<file path="config.mk">
export PLATFORM = ihp-sg13g2
export DESIGN_NAME = osc_sel_decoder_bbm
export DESIGN_NICKNAME = d
export VERILOG_FILES = /design/src/rtl/osc_sel_pkg.sv /design/src/rtl/osc_onehot_dec.sv /design/src/rtl/osc_sel_decoder_bbm.sv
export SDC_FILE = /design/constraint.sdc
export NUM_CORES = 1
export LEC_CHECK = 0
export BUFFER_PORTS_ARGS = -buffer_cell sg13g2_buf_2
export CAP_MARGIN = 20
export CELL_PAD_IN_SITES_DETAIL_PLACEMENT = 0
export CELL_PAD_IN_SITES_GLOBAL_PLACEMENT = 1
export CORE_ASPECT_RATIO = 1.25
export CORE_MARGIN = 24
export CORE_UTILIZATION = 30
export CTS_CLUSTER_SIZE = 5
export DETAILED_ROUTE_END_ITERATION = 10
export GPL_TIMING_DRIVEN = 0
export HOLD_SLACK_MARGIN = 0.03
export PLACE_DENSITY_LB_ADDON = 0.08
export RECOVER_POWER = 25
export REMOVE_ABC_BUFFERS = 1
export SLEW_MARGIN = 20
export SYNTH_ARGS = -nofsm -noshare
export SYNTH_HDL_FRONTEND = slang
export SYNTH_SLANG_ARGS = --single-unit
</file>
<file path="constraint.sdc">
create_clock -name clk -period 1.8 [get_ports clk]
set_input_delay 0.36 -clock clk [delete_from_list [all_inputs] [get_ports clk]]
set_output_delay 0.36 -clock clk [all_outputs]
set_load 0.05 [all_outputs]
</file>
<file path="src/rtl/osc_sel_pkg.sv">
// Shared definitions for the break-before-make oscillator select decoder:
// FSM state encoding and select-line polarity helpers.
package osc_sel_pkg;

    // Controller states
    localparam logic [1:0] ST_OFF   = 2'd0;
    localparam logic [1:0] ST_ON    = 2'd1;
    localparam logic [1:0] ST_BREAK = 2'd2;

    // Physical level of a select line given its logical activity and polarity
    function automatic logic line_level(input logic active, input bit active_low);
        return active ^ active_low;
    endfunction

    // Physical level of a released (inactive) select line
    function automatic logic idle_level(input bit active_low);
        return active_low;
    endfunction

endpackage

</file>
<file path="src/rtl/osc_onehot_dec.sv">
// Combinational one-hot decoder: SEL_W-bit code to 2**SEL_W select lines,
// all lines forced inactive when i_en is low. Polarity set by ACTIVE_LOW.
module osc_onehot_dec
    import osc_sel_pkg::*;
#(
    parameter int SEL_W      = 3,
    parameter bit ACTIVE_LOW = 1'b1
) (
    input  logic [SEL_W-1:0]      i_code,
    input  logic                  i_en,
    output logic [2**SEL_W-1:0]   o_lines
);

    genvar gi;
    generate
        for (gi = 0; gi < 2**SEL_W; gi++) begin : g_line
            assign o_lines[gi] = line_level(i_en && (i_code == SEL_W'(gi)), ACTIVE_LOW);
        end
    endgenerate

endmodule

</file>
<file path="src/rtl/osc_sel_decoder_bbm.sv">
// Registered N-to-2**N select decoder with break-before-make dead time and
// an optional auto-scan mode that steps through every code in turn.
module osc_sel_decoder_bbm
    import osc_sel_pkg::*;
#(
    parameter int SEL_W      = 3,
    parameter int DEAD_CYC   = 2,
    parameter int SCAN_DIV   = 4,
    parameter bit ACTIVE_LOW = 1'b1
) (
    input  logic                  clk,
    input  logic                  rst,
    input  logic                  en,
    input  logic [SEL_W-1:0]      sel,
    input  logic                  scan_en,
    output logic [2**SEL_W-1:0]   y,
    output logic [SEL_W-1:0]      cur_sel,
    output logic                  busy
);

    localparam int N_OUT = 2**SEL_W;
    localparam int CNT_W = (DEAD_CYC > 1) ? $clog2(DEAD_CYC) : 1;
    localparam int DIV_W = (SCAN_DIV > 1) ? $clog2(SCAN_DIV) : 1;
    localparam logic [CNT_W-1:0] CNT_LOAD = CNT_W'(DEAD_CYC - 1);
    localparam logic [DIV_W-1:0] DIV_LAST = DIV_W'(SCAN_DIV - 1);
    localparam logic IDLE = idle_level(ACTIVE_LOW);

    logic [1:0]        r_state;
    logic [SEL_W-1:0]  r_cur_sel;
    logic [SEL_W-1:0]  r_pend;
    logic [CNT_W-1:0]  r_cnt;
    logic [DIV_W-1:0]  r_div;
    logic [SEL_W-1:0]  r_scan_tgt;
    logic              r_scan_en_d;
    logic [N_OUT-1:0]  r_y;
    logic              r_busy;

    logic [1:0]        w_state_next;
    logic [SEL_W-1:0]  w_cur_sel_next;
    logic [SEL_W-1:0]  w_pend_next;
    logic [CNT_W-1:0]  w_cnt_next;
    logic [SEL_W-1:0]  w_target;
    logic [SEL_W-1:0]  w_scan_step;
    logic [N_OUT-1:0]  w_lines;
    logic              w_scan_rise;
    logic              w_scan_count;
    logic              w_scan_term;

    // Entering scan mode holds the current code; the dwell divider only runs
    // while a line is driven and scan mode was already active last cycle.
    assign w_scan_rise  = scan_en & ~r_scan_en_d;
    assign w_scan_count = (r_state == ST_ON) & scan_en & r_scan_en_d;
    assign w_scan_term  = w_scan_count & (r_div == DIV_LAST);
    assign w_scan_step  = r_cur_sel + 1'b1;

    // Requested code: the terminal dwell cycle requests the next code directly
    // so the ON dwell is exactly SCAN_DIV cycles.
    always_comb begin
        w_target = r_scan_tgt;
        if (!scan_en)
            w_target = sel;
        else if (w_scan_rise)
            w_target = r_cur_sel;
        else if (w_scan_term)
            w_target = w_scan_step;
    end

    // Next-state logic: disable beats dead-time completion beats code change
    always_comb begin
        w_state_next   = r_state;
        w_cur_sel_next = r_cur_sel;
        w_pend_next    = r_pend;
        w_cnt_next     = r_cnt;
        case (r_state)
            ST_OFF: begin
                if (en) begin
                    w_cur_sel_next = w_target;
                    w_state_next   = ST_ON;
                end
            end
            ST_ON: begin
                if (!en) begin
                    w_state_next = ST_OFF;
                end else if (w_target != r_cur_sel) begin
                    w_state_next = ST_BREAK;
                    w_cnt_next   = CNT_LOAD;
                    w_pend_next  = w_target;
                end
            end
            ST_BREAK: begin
                if (!en) begin
                    w_state_next = ST_OFF;
                end else begin
                    w_pend_next = w_target;
                    if (r_cnt == '0) begin
                        w_cur_sel_next = r_pend;
                        w_state_next   = ST_ON;
                    end else begin
                        w_cnt_next = r_cnt - 1'b1;
                    end
                end
            end
            default: w_state_next = ST_OFF;
        endcase
    end

    // Decode from next-state values so y is a pure flop output
    osc_onehot_dec #(
        .SEL_W      (SEL_W),
        .ACTIVE_LOW (ACTIVE_LOW)
    ) u_dec (
        .i_code  (w_cur_sel_next),
        .i_en    (w_state_next == ST_ON),
        .o_lines (w_lines)
    );

    // FSM, dead-time counter and select-line registers
    always_ff @(posedge clk or posedge rst) begin
        if (rst) begin
            r_state   <= ST_OFF;
            r_cur_sel <= '0;
            r_pend    <= '0;
            r_cnt     <= '0;
            r_y       <= {N_OUT{IDLE}};
            r_busy    <= 1'b0;
        end else begin
            r_state   <= w_state_next;
            r_cur_sel <= w_cur_sel_next;
            r_pend    <= w_pend_next;
            r_cnt     <= w_cnt_next;
            r_y       <= w_lines;
            r_busy    <= (w_state_next == ST_BREAK);
        end
    end

    // Scan dwell divider and scan target tracking
    always_ff @(posedge clk or posedge rst) begin
        if (rst) begin
            r_div       <= '0;
            r_scan_tgt  <= '0;
            r_scan_en_d <= 1'b0;
        end else begin
            r_scan_en_d <= scan_en;
            if (w_scan_rise)
                r_scan_tgt <= r_cur_sel;
            else if (w_scan_term)
                r_scan_tgt <= w_scan_step;
            if (w_scan_count && !w_scan_term)
                r_div <= r_div + 1'b1;
            else
                r_div <= '0;
        end
    end

    assign y       = r_y;
    assign cur_sel = r_cur_sel;
    assign busy    = r_busy;

endmodule
</file>
==> results of run 1 <==
-- cell usage in the layout, fill, tap and decap left out, types with 6 or more instances in the layout --
cell / count
sg13g2_a21oi_1: 12
sg13g2_and2_1: 11
sg13g2_buf_1: 13
sg13g2_buf_2: 18
sg13g2_buf_4: 6
sg13g2_dfrbpq_1: 23
sg13g2_inv_1: 20
sg13g2_nand2_1: 12
sg13g2_nand2b_1: 8
sg13g2_nor2_1: 15
sg13g2_o21ai_1: 10
-- state kept, by name, indices dropped and copies added (netlist names) --
signal       cells
busy             1
cur_sel          3
r_cnt            1
r_div            2
r_pend           3
r_scan_en_d      1
r_scan_tgt       3
r_state          1
y                8
-- metrics by stage --
stage          setup WS, ns  utilization [%]  TNS (ns)  area (um2)
6_report              0.185             35.5         0        2690
3_3_place_gp         -0.181             33.0     -1.11        2500
5_1_grt              0.0187             35.5         0        2690
4_1_cts               0.136             35.2         0        2670
2_1_floorplan         0.267                -         0        2340
3_5_place_dp         -0.240             33.8     -1.71        2560
-- layer usage --
| metal | global-route usage [%] | part of all wire (%) | vias up |
|---|---|---|---|
| Metal1 | - | - | 621 |
| Metal2 | 10.1 | 55 | 549 |
| Metal3 | 5.79 | 43 | 16 |
| Metal4 | 0 | 1.8 | 0 |
| Metal5 | 0 | 0 | - |
-- cell usage after synthesis (4+ instances only) --
master           count  area [um2]
sg13g2_a22oi_1       5        54.2
sg13g2_dfrbpq_1     23        1130
sg13g2_nor2b_1       5        45.4
sg13g2_xnor2_1       5        72.6
sg13g2_nand2b_1      8        72.6
sg13g2_nand2_1      12        87.1
sg13g2_nor3_1        5        45.4
sg13g2_mux2_1        4        72.6
sg13g2_o21ai_1      10        90.7
sg13g2_a221oi_1      5        72.6
sg13g2_nor2_1       15         109
sg13g2_and2_1       11        99.8
sg13g2_a21oi_1      12         109
sg13g2_inv_1        19         103
-- cell type report --
class,instances,area [um2]
inverter,19,103
timing repair buffer,32,272
multi-input combinational,112,1110
clock inverter,1,5.44
fill,530,4890
clock buffer,5,72.6
sequential,23,1130
-- kinds of logic (layout without fill, tap and decap cells) --
logic type,count (synthesis),after routing,synth area share [%]
compound gates,34,34,14.5
xor+xnor,5,5,3.00
buf+inv,25,57,7.72
flops,23,23,46.5
mux,4,4,3.00
simple gates,69,69,25.2
-- worst max-delay path, stage by stage (launching register included) --
cell	delay (ns)
sg13g2_dfrbpq_1	0.20
sg13g2_buf_1	0.15
sg13g2_nor2b_2	0.18
sg13g2_nand3_1	0.12
sg13g2_buf_4	0.11
sg13g2_mux2_1	0.15
sg13g2_a221oi_1	0.30
sg13g2_nor2b_1	0.19
sg13g2_and2_1	0.09
-- what timing repair did --
| action | CTS | global route |
|---|---|---|
| setup buffers | 3 | 3 |
| endpoints found under the setup margin | 8 | 2 |
| pin swaps | 1 | 1 |
| hold buffers | 0 | 0 |
-- final timing paths --
| check | from | endpoint | slack, ns | depth (start not counted) |
|---|---|---|---|---|
| max reg2reg | busy | y[3] | 0.19 | 8 |
| min | r_div[0] | r_div[0] | 0.28 | 1 |
| min reg2reg | r_div[0] | r_div[0] | 0.28 | 1 |
| max | busy | y[3] | 0.19 | 8 |
| min in group asynchronous | rst | cur_sel[0] | 0.65 | 3 |
| max in group asynchronous | rst | r_pend[2] | 0.87 | 4 |
-- power breakdown --
group	switching (uW)	total (uW)	internal, uW
Clock	115	220	104
Combinational	463	745	282
Sequential	80.4	988	908
Total	659	1950	1290
==> out/metrics.cfg, run 1 <==
[synthesis]
post_synth_inst_count = 160
ys.warnings.count = 1
fraction_of_the_yosys_area_taken_by_sequential_cells_pct = 46.5
post_synth_instance_area_um2 = 2420
ffs_latches_synth = 23
commonest_register_cell_after_synthesis = sg13g2_dfrbpq_1
post_synth_num_cell_types = 28
syn_avg_cell_area_um2 = 15.1

[worst_hold_path]
hold_path_class = flop to flop

[die]
tap_cells = 0
die_height_um = 148
start_util_pct = 32.0
die_area_um2 = 19100
core_area_um2 = 7580
die_x_extent_um = 128
rows = 25
pin_count = 19

[job]
drv.max_cap_violation_count = 0

[routing]
avgViaCountPerCell = 6.18
totalWireLength_mm = 5.03
postRouteAntennaNets = 0
initial_detailed_routing_violation_count = 117
routed-via-count = 1186
route.detailed.drc = 0
metal3_wirelength_mm = 2.16
wl_metal4_um = 93
routedWlPerCell_um = 26.2
metal2Wirelength_mm = 2.77
detailedRoute.firstPassIterationCount = 4

[sta]
hold_viol = 0
max_fanout_violation_count = 0
finalClockSkew_ns = 0.0124
min_period_ns = 1.61
achievable-frequency_mhz = 619
setup-violations-final = 0
whs_ns = 0.282
report.final.slew_viol_count = 0
relSlewSlack_pct = 87.5
max_slew.worst_pin.slew_ns = 0.312
grt_setup_unrepaired = false
period_share_pct = 89.7

[power_and_ir_drop]
power.leakage_uw = 0.309
ir_drop_worst_case_vdd_uv = 3280
powerDensity_nw_per_um2 = 726
power_uw = 1950

[placed_design]
globalplace.congestion = 0.464
placed_wire_length_estimate_mm = 3.92
dp_cells = 180
placement.io_buffers = 18

[setup_path]
worstPathMaxFanout = 8
critical_path_arrival_ns = 1.69
critPathLaunchType = flop
required_ns = 1.87
timing.critical_path.to_type = flop
worst-setup-path-type = flop to flop

[layout]
synthToLayoutAreaGrowth_pct = 11.0
ant_diodes = 0
nNetsFinal = 200
finalNonFillerCells = 192
drive_gt1_share_pct = 14.1

[clocking]
cts_resized = 0
ctsLongestPathBuffers = 2
tritoncts_num_sinks = 23
h-tree-depth = 2
worstSkewPairLatency_ns = 0.20
cts_made_buffers = 5
tritoncts = built
cts_root_buffer = sg13g2_buf_4
worst_setup_hold_path_clk_slew_ns = 0.04

[global_routing]
antenna_found_initial = 0
grt_usage_pct = 3.87
grt_pass1_wl_mm = 8.08
global_route_congestion_overflow_total = 0
grt_max_degree = 9
first_global_vias = 1235

[outcome]
run_status = completed

(Power assumes the default switching activity.)
==> run 2: changes to the inputs <==
Settings changed: BUFFER_PORTS_ARGS -buffer_cell sg13g2_buf_2 to default, DONT_BUFFER_PORTS from default to 1, SYNTH_HIERARCHICAL from default to 1.
==> run 2 against run 1 <==
Non-clock buffer count down 17. Via count down 5.8%. Global-route usage down 0.17 points. Critical endpoint unchanged. Critical path type unchanged.
==> out/metrics.cfg, run 2 <==
[die]
die_height_um = 150
die_x_extent_um = 130
die_area_um2 = 19600
core_area_um2 = 8020
pin_count = 19
tap_cells = 0
start_util_pct = 31.4
rows = 26

[layout]
layout_commonest_cell = sg13g2_inv_1
mostFrequentLayoutCells = sg13g2_inv_1 (24), sg13g2_dfrbpq_1 (22), sg13g2_nand2_1 (19)
utilization_pct = 31.7
fill_cells = 566
ant_diodes = 0
nNetsFinal = 187
largest_register_ff_count = 8
synthToLayoutAreaGrowth_pct = 0.792
drive_gt1_share_pct = 9.50

[global_routing]
antenna_found_initial = 0
grt_usage_pct = 3.69
grt_max_degree = 19
grt_pass1_wl_mm = 7.88
first_global_vias = 1171
global_route_congestion_overflow_total = 0

[power_and_ir_drop]
power.combinational.fraction_pct = 28.2
ir_drop_worst_case_vdd_uv = 2240
powerDensity_nw_per_um2 = 620
power_uw = 1570
seq_power_share_pct = 57.7
power.leakage_uw = 0.344
power.clock.fraction_pct = 14.1
sw_frac_of_total_pct = 30.2
p_sw_uw = 476
p_int_uw = 1100

[clocking]
cts_made_buffers = 5
number_of_buffers_inserted_by_hold_repair_at_cts = 0
cts_root_buffer = sg13g2_buf_4
worstSkewPairLatency_ns = 0.20
h-tree-depth = 2
ctsLongestPathBuffers = 2
worst_setup_hold_path_clk_slew_ns = 0.05
tritoncts_num_sinks = 23
tritoncts = built

[synthesis]
post_synth_instance_area_um2 = 2520
fraction_of_the_yosys_area_taken_by_sequential_cells_pct = 44.7
post_synth_num_cell_types = 28
ffs_latches_synth = 23
synth_top_cell_area_share_pct = 44.7
synth.top_cells.by_area = sg13g2_dfrbpq_1 (45%), sg13g2_nand3_1 (5.8%), sg13g2_o21ai_1 (5.8%)
post_synth_inst_count = 167
post_synth_most_frequent_cells = sg13g2_dfrbpq_1 (23), sg13g2_inv_1 (23), sg13g2_nand2_1 (19), sg13g2_nand3_1 (16), sg13g2_o21ai_1 (16)
syn_avg_cell_area_um2 = 15.1
ys.warnings.count = 4
commonest_register_cell_after_synthesis = sg13g2_dfrbpq_1
synth_area_leader_cell = sg13g2_dfrbpq_1

[placed_design]
placed_wire_length_estimate_mm = 3.74
placement.io_buffers = 0
globalplace.congestion = 0.463

[sta]
setup_tns_ns = 0
finalClockSkew_ns = 0.00865
min_period_ns = 1.61
achievable-frequency_mhz = 622
report.final.slew_viol_count = 0
setup-violations-final = 0
grt_setup_unrepaired = false
period_share_pct = 89.3
max_slew.worst_pin.slew_ns = 0.339
relSlewSlack_pct = 86.5
hold_viol = 0
whs_ns = 0.202
max_fanout_violation_count = 0

[setup_path]
worst-setup-path-type = flop to flop
critPathLaunchType = flop
critical_path_arrival_ns = 1.68
timing.critical_path.to_type = flop
required_ns = 1.87
reg2reg_slack_ns = 0.19
worstPathMaxFanout = 8

[routing]
detailedRoute.firstPassIterationCount = 4
initial_detailed_routing_violation_count = 44
avgViaCountPerCell = 6.24
routedWlPerCell_um = 27.4
postRouteAntennaNets = 0
route.detailed.drc = 0
totalWireLength_mm = 4.91
routed-via-count = 1117

[worst_hold_path]
hold_path_class = primary input to flop

[job]
drv.max_cap_violation_count = 0

[outcome]
run_status = completed

[run 2: cell count changes after synthesis, moves of 6 or more]
cell             delta
sg13g2_nand2_1      +7
sg13g2_nand2b_1     -6
sg13g2_nand3_1     +13
sg13g2_o21ai_1      +6
[run 2: worst paths after layout]
| path | startpoint | endpoint | cells after the start |
|---|---|---|---|
| hold / removal | scan_en | r_scan_en_d | 0 |
| setup reg to reg | busy | y[3] | 10 |
| hold reg to reg | r_div[0] | r_div[0] | 1 |
| min in group asynchronous | rst | y[7] | 1 |
| setup / recovery | busy | y[3] | 10 |
| max in group asynchronous | rst | y[3] | 4 |
[run 2: cell families (layout without fill, tap and decap cells)]
kind of cell | after synthesis | after routing | synth area share (%)
flip-flops | 23 | 23 | 44.7
AO/OA/AOI/OAI | 33 | 33 | 13.2
AND/OR/NAND/NOR | 70 | 70 | 24.5
buffers and inverters | 32 | 44 | 12.0
XOR/XNOR | 7 | 7 | 4.03
multiplexers | 2 | 2 | 1.51
[run 2: final cells by class]
type / instances / area [um2] / area share [%]
multi-input combinational: 112 / 1090 / 42.9
clock buffer: 5 / 72.6 / 2.86
clock inverter: 1 / 5.44 / 0.214
inverter: 23 / 125 / 4.93
sequential: 23 / 1130 / 44.4
timing repair buffer: 15 / 118 / 4.64
[run 2: timing repair]
item                                    in CTS  in global routing
pin swaps                                    2                  1
resized for setup                            2                  3
setup buffers                                3                  1
endpoints found under the setup margin       8                  9
[run 2: power by group through the flow]
stage	sequential, uW	clock (uW)	combinational (uW)
finish	909	221	444
global route	922	251	496
CTS	912	234	444
detailed placement	919	0	428
global placement	988	0	339
floorplan	954	0	281
[run 2: worst max-delay path, cell delays in order, from the launching register on]
cell and delay [ns]:
sg13g2_dfrbpq_2 0.28, sg13g2_nor2b_2 0.11, sg13g2_and2_1 0.11, sg13g2_buf_2 0.13, sg13g2_nor4_2 0.15, sg13g2_o21ai_1 0.13
sg13g2_o21ai_1 0.11, sg13g2_and2_1 0.17, sg13g2_nor2b_2 0.16, sg13g2_nand3_1 0.10, sg13g2_inv_1 0.04
[run 2: metrics by stage]
step | setup slack [ns] | instances | instance area (um2)
final | 0.192 | 179 | 2540
after global placement | -0.225 | 158 | 2340
after floorplan | 0.156 | 158 | 2340
after detailed placement | -0.167 | 169 | 2420
after global routing | 0.00208 | 179 | 2540
after CTS | 0.0186 | 178 | 2530
[run 2: layer usage]
metal   GRT usage (%)  share of wire [%]  wire [um]
Metal3           5.65                 43       2130
Metal2           9.69                 56       2740
Metal5              0                  0          0
Metal4              0               0.77         38
